File: src/rtl/net_res_pkg.sv
// Shared encodings for the net resolver: 4-state value codes, net kinds, FSM states.
package net_res_pkg;

  localparam logic [1:0] L4_0 = 2'b00;
  localparam logic [1:0] L4_1 = 2'b01;
  localparam logic [1:0] L4_Z = 2'b10;
  localparam logic [1:0] L4_X = 2'b11;

  typedef enum logic [1:0] {
    NK_WIRE = 2'd0,
    NK_WAND = 2'd1,
    NK_WOR  = 2'd2
  } net_kind_t;

  typedef enum logic [1:0] {
    IDLE     = 2'd0,
    DRIVEN   = 2'd1,
    CONFLICT = 2'd2
  } state_t;

endpackage

File: src/rtl/net_res_fn.sv
// Combinational resolution of N_DRV 4-state drivers into a single net value.
module net_res_fn
  import net_res_pkg::*;
#(
  parameter int        N_DRV    = 4,
  parameter net_kind_t NET_KIND = NK_WIRE
) (
  input  logic [2*N_DRV-1:0] drv_val,
  output logic [1:0]         res_val,
  output logic               raw_conflict,
  output logic               any_active
);

  logic has0, has1, hasx;

  // Summarise which values appear on the drivers, then apply the net kind's priority.
  always_comb begin
    has0 = 1'b0;
    has1 = 1'b0;
    hasx = 1'b0;
    for (int i = 0; i < N_DRV; i++) begin
      case (drv_val[2*i +: 2])
        L4_0:    has0 = 1'b1;
        L4_1:    has1 = 1'b1;
        L4_X:    hasx = 1'b1;
        default: ;
      endcase
    end
    any_active   = has0 | has1 | hasx;
    // Conflict is kind-independent: wand/wor still flag a 0/1 fight.
    raw_conflict = hasx | (has0 & has1);
    res_val      = L4_Z;
    case (NET_KIND)
      NK_WAND: begin
        if (has0)      res_val = L4_0;
        else if (hasx) res_val = L4_X;
        else if (has1) res_val = L4_1;
      end
      NK_WOR: begin
        if (has1)      res_val = L4_1;
        else if (hasx) res_val = L4_X;
        else if (has0) res_val = L4_0;
      end
      default: begin
        if (raw_conflict) res_val = L4_X;
        else if (has1)    res_val = L4_1;
        else if (has0)    res_val = L4_0;
      end
    endcase
  end

endmodule

File: src/rtl/net_resolver.sv
// Registered net resolver with glitch-filtered conflict detection and event counting.
//
//   state    | meaning
//   ---------+--------------------------------------------------------
//   IDLE     | every driver is z (or conflict not yet confirmed, all z)
//   DRIVEN   | at least one driver active, no confirmed conflict
//   CONFLICT | raw conflict persisted for GLITCH consecutive cycles
module net_resolver
  import net_res_pkg::*;
#(
  parameter int        N_DRV    = 4,
  parameter net_kind_t NET_KIND = NK_WIRE,
  parameter int        KEEPER   = 1,
  parameter int        GLITCH   = 2
) (
  input  logic               clk,
  input  logic               rst,
  input  logic [2*N_DRV-1:0] drv_val,
  input  logic               clr_cnt,
  output logic [1:0]         net_val,
  output logic [1:0]         net_state,
  output logic [15:0]        conflict_cnt,
  output logic               conflict_sticky
);

  localparam logic [3:0] GLITCH_L = 4'(GLITCH);

  logic [1:0]  res_val;
  logic        raw_conflict;
  logic        any_active;
  state_t      state_q, state_d;
  logic [3:0]  run_q, run_d;
  logic        entry;
  logic [1:0]  net_q;
  logic [15:0] cnt_q;
  logic        sticky_q;

  net_res_fn #(
    .N_DRV   (N_DRV),
    .NET_KIND(NET_KIND)
  ) u_fn (
    .drv_val     (drv_val),
    .res_val     (res_val),
    .raw_conflict(raw_conflict),
    .any_active  (any_active)
  );

  // Consecutive-conflict run length, saturating at GLITCH.
  always_comb begin
    run_d = 4'd0;
    if (raw_conflict) run_d = (run_q == GLITCH_L) ? run_q : run_q + 4'd1;
  end

  // Next state: confirmed conflict wins, otherwise follow driver activity.
  always_comb begin
    state_d = any_active ? DRIVEN : IDLE;
    if (run_d == GLITCH_L) state_d = CONFLICT;
    entry = (state_d == CONFLICT) && (state_q != CONFLICT);
  end

  // State, run counter and resolved net register.
  always_ff @(posedge clk) begin
    if (rst) begin
      state_q <= IDLE;
      run_q   <= 4'd0;
      net_q   <= L4_Z;
    end else begin
      state_q <= state_d;
      run_q   <= run_d;
      if (!((KEEPER != 0) && (res_val == L4_Z))) net_q <= res_val;
    end
  end

  // Conflict entry counter and sticky flag; an entry on the clearing edge still counts.
  always_ff @(posedge clk) begin
    if (rst) begin
      cnt_q    <= 16'd0;
      sticky_q <= 1'b0;
    end else if (clr_cnt) begin
      cnt_q    <= entry ? 16'd1 : 16'd0;
      sticky_q <= entry;
    end else begin
      if (entry && (cnt_q != 16'hFFFF)) cnt_q <= cnt_q + 16'd1;
      sticky_q <= sticky_q | entry;
    end
  end

  assign net_val         = net_q;
  assign net_state       = state_q;
  assign conflict_cnt    = cnt_q;
  assign conflict_sticky = sticky_q;

endmodule

File: config.mk
export PLATFORM = ihp-sg13g2
export DESIGN_NAME = net_resolver
export DESIGN_NICKNAME = d
export VERILOG_FILES = /design/src/rtl/net_res_pkg.sv /design/src/rtl/net_res_fn.sv /design/src/rtl/net_resolver.sv
export SDC_FILE = /design/constraint.sdc
export NUM_CORES = 1
export LEC_CHECK = 0
export BUFFER_PORTS_ARGS = -buffer_cell sg13g2_buf_4
export CAP_MARGIN = 0
export CORE_MARGIN = 20
export CORE_UTILIZATION = 50
export DETAILED_ROUTE_END_ITERATION = 10
export PLACE_DENSITY = 0.73
export SLEW_MARGIN = 20
export SYNTH_ARGS = -nofsm -noshare
export SYNTH_HDL_FRONTEND = slang
export SYNTH_SLANG_ARGS = --single-unit
File: constraint.sdc
create_clock -name clk -period 1.4 [get_ports clk]
set_input_delay 0.21 -clock clk [delete_from_list [all_inputs] [get_ports clk]]
set_output_delay 0.21 -clock clk [all_outputs]
set_load 0.02 [all_outputs]
After elaboration in Yosys (flattened, before gate mapping) --
Index checks and enable logic that the tools add are counted.
Cells by class: $add $sub $neg 2, multiply operators 0, div/mod/pow operators 0, order comparisons 0, eq/ne operators 14, shift operators 0, muxes and demuxes 23, bitwise operators 5, reductions and logical operators 7
Operators with widths (count):
- $mux W16 | 2
- $add A16 B1 Y16 const B | 1
- $ne A16 B16 Y1 const B | 1
- $mux W1 | 15
- $eq A2 B2 Y1 const B | 6
- $eq A2 B1 Y1 const B | 4
- $eq A4 B2 Y1 const B | 2
- $logic_not A2 Y1 | 4
- $mux W2 | 4
- $mux W4 | 2
- $add A4 B1 Y4 const B | 1
- $or A1 B1 Y1 | 4
- $logic_and A1 B1 Y1 | 2
- $ne A2 B2 Y1 const B | 1
- $reduce_bool A2 Y1 | 1
- $and A1 B1 Y1 | 1
Storage, ports and cells: register bits after elaboration 25, bits in latches 0, RAM bits 0, bits in read-only memories 0, input port bits 11, logic and storage cells 56, memories kept 0

Depth between registers and ports, before layout --
depth after elaboration 15, mapped depth 7

Modules after synthesis --
Synthesis repeated with hierarchy kept, for this count alone.
Second synthesis, totals: cell total of the unflattened synthesis 141, area total of the unflattened synthesis 2371.3 sq um
Modules (own cells, without submodules):
- net_resolver | times used 1, cells an instance 128, area an instance 2217.2 sq um, sequential area each 1224.7 sq um
- net_res_fn | times used 1, cells an instance 13, area an instance 154.1 sq um, sequential area each 0.0 sq um

Worst setup path after synthesis --
Ideal clock, no wire load.
path kind register -> register, start register cnt_q[0] (netlist: conflict_cnt[0]), end register cnt_q[14] (netlist: conflict_cnt[14]), library setup time 0.139 ns, arrival time 1.120 ns, required time 1.261 ns, setup slack 0.141 ns, cell stages (with the launch flop) 7, path buffers 1, cells stage by stage dfrbpq_1 and4_1 buf_2 nand4_1 nor4_2 nand2b_1 a221oi_1
Between the ends: longest elaborated chain between the ends 3, elaborated cells on any way between the ends 6, those cells by class add/sub: 1; eq/ne: 1; mux: 2; reduce/logical: 2
Ends and longest elaborated chain:
- from (decl) | line net_resolver.sv:35 | logic [15:0] cnt_q;
- from (signal assigned) | line net_resolver.sv:80 | cnt_q <= entry ? 16'd1 : 16'd0;
- from (signal assigned) | line net_resolver.sv:83 | if (entry && (cnt_q != 16'hFFFF)) cnt_q <= cnt_q + 16'd1;
- $add A16 B1 Y16 or $ne A16 B16 Y1 (tied branches) | line net_resolver.sv:83
- $mux W16 or $logic_and A1 B1 Y1 (tied branches) | line net_resolver.sv:83
- $mux W16 or $reduce_bool A2 Y1 (tied branches)
Several ways; a longest one is shown, not always the timed one. The select of a mux whose other input is x is not followed. A chain may end at the register's enable or synchronous reset.

Worst setup path after layout --
start register cnt_q[0] (netlist: conflict_cnt[0]), end register cnt_q[10] (netlist: conflict_cnt[10])
The elaborated chain is that of the path after synthesis.

==> impl_metrics.ini <==
[global_route]
grt_pass1_wl_um = 8040
grt_max_degree = 9
grt_util_all_layers = 0.0585
grt_antenna_before_repair = 0
first_global_vias = 1302
grt_overflow = 0

[critical_path]
critPathMaxFanout = 6
critPathCaptureType = flip-flop
path_class = flip-flop to flip-flop
cp.arrival_ns = 1.38
crit_required_ns = 1.48
cp-start-kind = flip-flop

[cts]
path_clk_slew_ns = 0.05
clock_path_buffers = 2
ctsHtreeMaxLevel = 2
cts_tree = done
cts-root-buf = buf_4
clk_latency_ns = 0.19
postCtsHoldBufs = 0
cts_buffers = 5
cts.sinks = 25

[synthesis]
synth.distinct_cells = 28
yosysTopAreaCellShare = 0.484
yosysWarnings = 1
yosys.area.top_type = dfrbpq_1
ys_seq_area_frac = 0.484
syn-mean-instance-area_um2 = 16.2
syn_area_um2 = 2530
synth_seq_cells = 25
netlist_instances = 156
synth_area_leaders = dfrbpq_1 (48%), a21oi_1 (4.7%), nor2_1 (4.6%), nand3_1 (4.3%), and2_1 (3.2%)
ys.flop_type = dfrbpq_1

[timing]
fin_crit_sh = 0.927
tightest_slew_ns = 0.275
setup-violations-final = 0
finalHoldViolCount = 0
fmax_mhz = 770
layout_min_cycle_time_ns = 1.30
final.setup.tns_ns = 0
relSlewSlack = 0.890
drv_fanout = 0
fin_skew_ns = 0.00385
rsz0062_at_grt = false
drv_slew = 0
hold_ws_ns = 0.248

[run]
drv_cap = 0

[routing]
drtIter0Drc = 82
dr_total_vias = 1306
ant_nets = 0
drcViolationCount = 0
wl_um = 5010
first_pass_iters = 4
drt-vias-per-instance = 5.78
wl_per_cell_um = 22.2

[die]
die_area_um2 = 12400
io_pins = 32
design.core.area_um2 = 4800
nWellTaps = 0
die_h_um = 111
start_util = 0.528
die_w_um = 111
fp-row-count = 18

[final_layout]
layout_common_cells = buf_4 (36), dfrbpq_1 (25), tiehi (25)
mostFrequentLayoutCell = buf_4
drive_gt1_frac = 0.186
stdcell_area_um2 = 3300
diodes = 0
areaGrowthSynthToFinish_pct = 30.2
layoutNonFillerInstCount = 226
nNetsFinal = 236

[power]
power.leakage_nw = 110
ir_drop_uv = 4090
power_w = 0.00155
power.density_nw_per_um2 = 470

[place]
placed_area_um2 = 3180
gp_congestion = 0.507
dp.cells = 215
dp_hpwl_um = 4010
port_buffers = 31

[status]
status = completed

[min_path]
hold_path_class = primary input to flip-flop
metal layers:
metal	global-route usage	vias up	wire length, um
Metal5	0	-	0
Metal4	0	0	136
Metal3	0.0748	31	1840
Metal2	0.173	590	3030
Metal1	-	685	-
worst paths after layout:
kind | end | start | cells past startpoint | slack (ns)
worst min-delay path | conflict_sticky | clr_cnt | 3 | 0.25
worst max-delay path | conflict_cnt[10] | conflict_cnt[0] | 6 | 0.10
worst min register to register | conflict_sticky | conflict_sticky | 2 | 0.32
worst max register to register | conflict_cnt[10] | conflict_cnt[0] | 6 | 0.10
cell families after synthesis:
group / synth area share
simple gates: 0.310
compound gates: 0.108
flops: 0.484
buf+inv: 0.0351
xor+xnor: 0.0458
mux: 0.0143
other cells: 0.00287
stage by stage:
step                 util  setup slack (ns)
floorplan               -             0.141
finish              0.687             0.102
CTS                 0.681            0.0273
detailed placement  0.663            0.0538
global route        0.687            0.0164
global placement    0.663             0.124
timing repair:
item | CTS | global route
hold endpoints to repair | 0 | 0
endpoints found under the setup margin | 0 | 10
setup buffers | 0 | 3
resized for setup | 0 | 1
cell usage after synthesis (2+ instances only):
| cell type | count |
|---|---|
| nor4_2 | 2 |
| and2_1 | 9 |
| and3_1 | 2 |
| o21ai_1 | 4 |
| nand3_1 | 12 |
| xor2_1 | 3 |
| a21oi_1 | 13 |
| xnor2_1 | 5 |
| a221oi_1 | 3 |
| or4_1 | 3 |
| and4_1 | 5 |
| nand2b_1 | 6 |
| nand3b_1 | 3 |
| a21o_1 | 6 |
| nand2_1 | 8 |
| dfrbpq_1 | 25 |
| nor3_1 | 3 |
| nor2_1 | 16 |
| buf_2 | 2 |
| inv_1 | 9 |
| mux2_1 | 2 |
| buf_1 | 3 |
| nand4_1 | 4 |
| nor4_1 | 4 |
report_power, final:
part | total [W] | switching (W) | internal, W
Sequential | 0.00103 | 0.0000216 | 0.00101
Clock | 0.000293 | 0.000155 | 0.000138
Combinational | 0.000225 | 0.000120 | 0.000105
registers in the layout, summed over array words and instances, names as in the netlist:
name and count:
run_q 4, conflict_cnt 16, conflict_sticky 1, net_state 2
net_val 2
area by class of cell:
| type | count | area, um2 |
|---|---|---|
| multi-input cells | 116 | 1210 |
| repair buffers | 43 | 543 |
| fillers | 236 | 1500 |
| clock inverters | 3 | 16.3 |
| clock buffers | 5 | 72.6 |
| inverters | 9 | 49.0 |
| flip-flops and latches | 25 | 1220 |
| tie cells | 25 | 181 |
worst max-delay path, cell delays in order (launching register included):
cell and delay [ns]:
dfrbpq_1 0.24, and4_1 0.22, nand4_1 0.17, nor4_2 0.16, buf_2 0.14, nand3_1 0.10, mux2_1 0.15
Note: power is estimated with default switching activity, not from simulation.
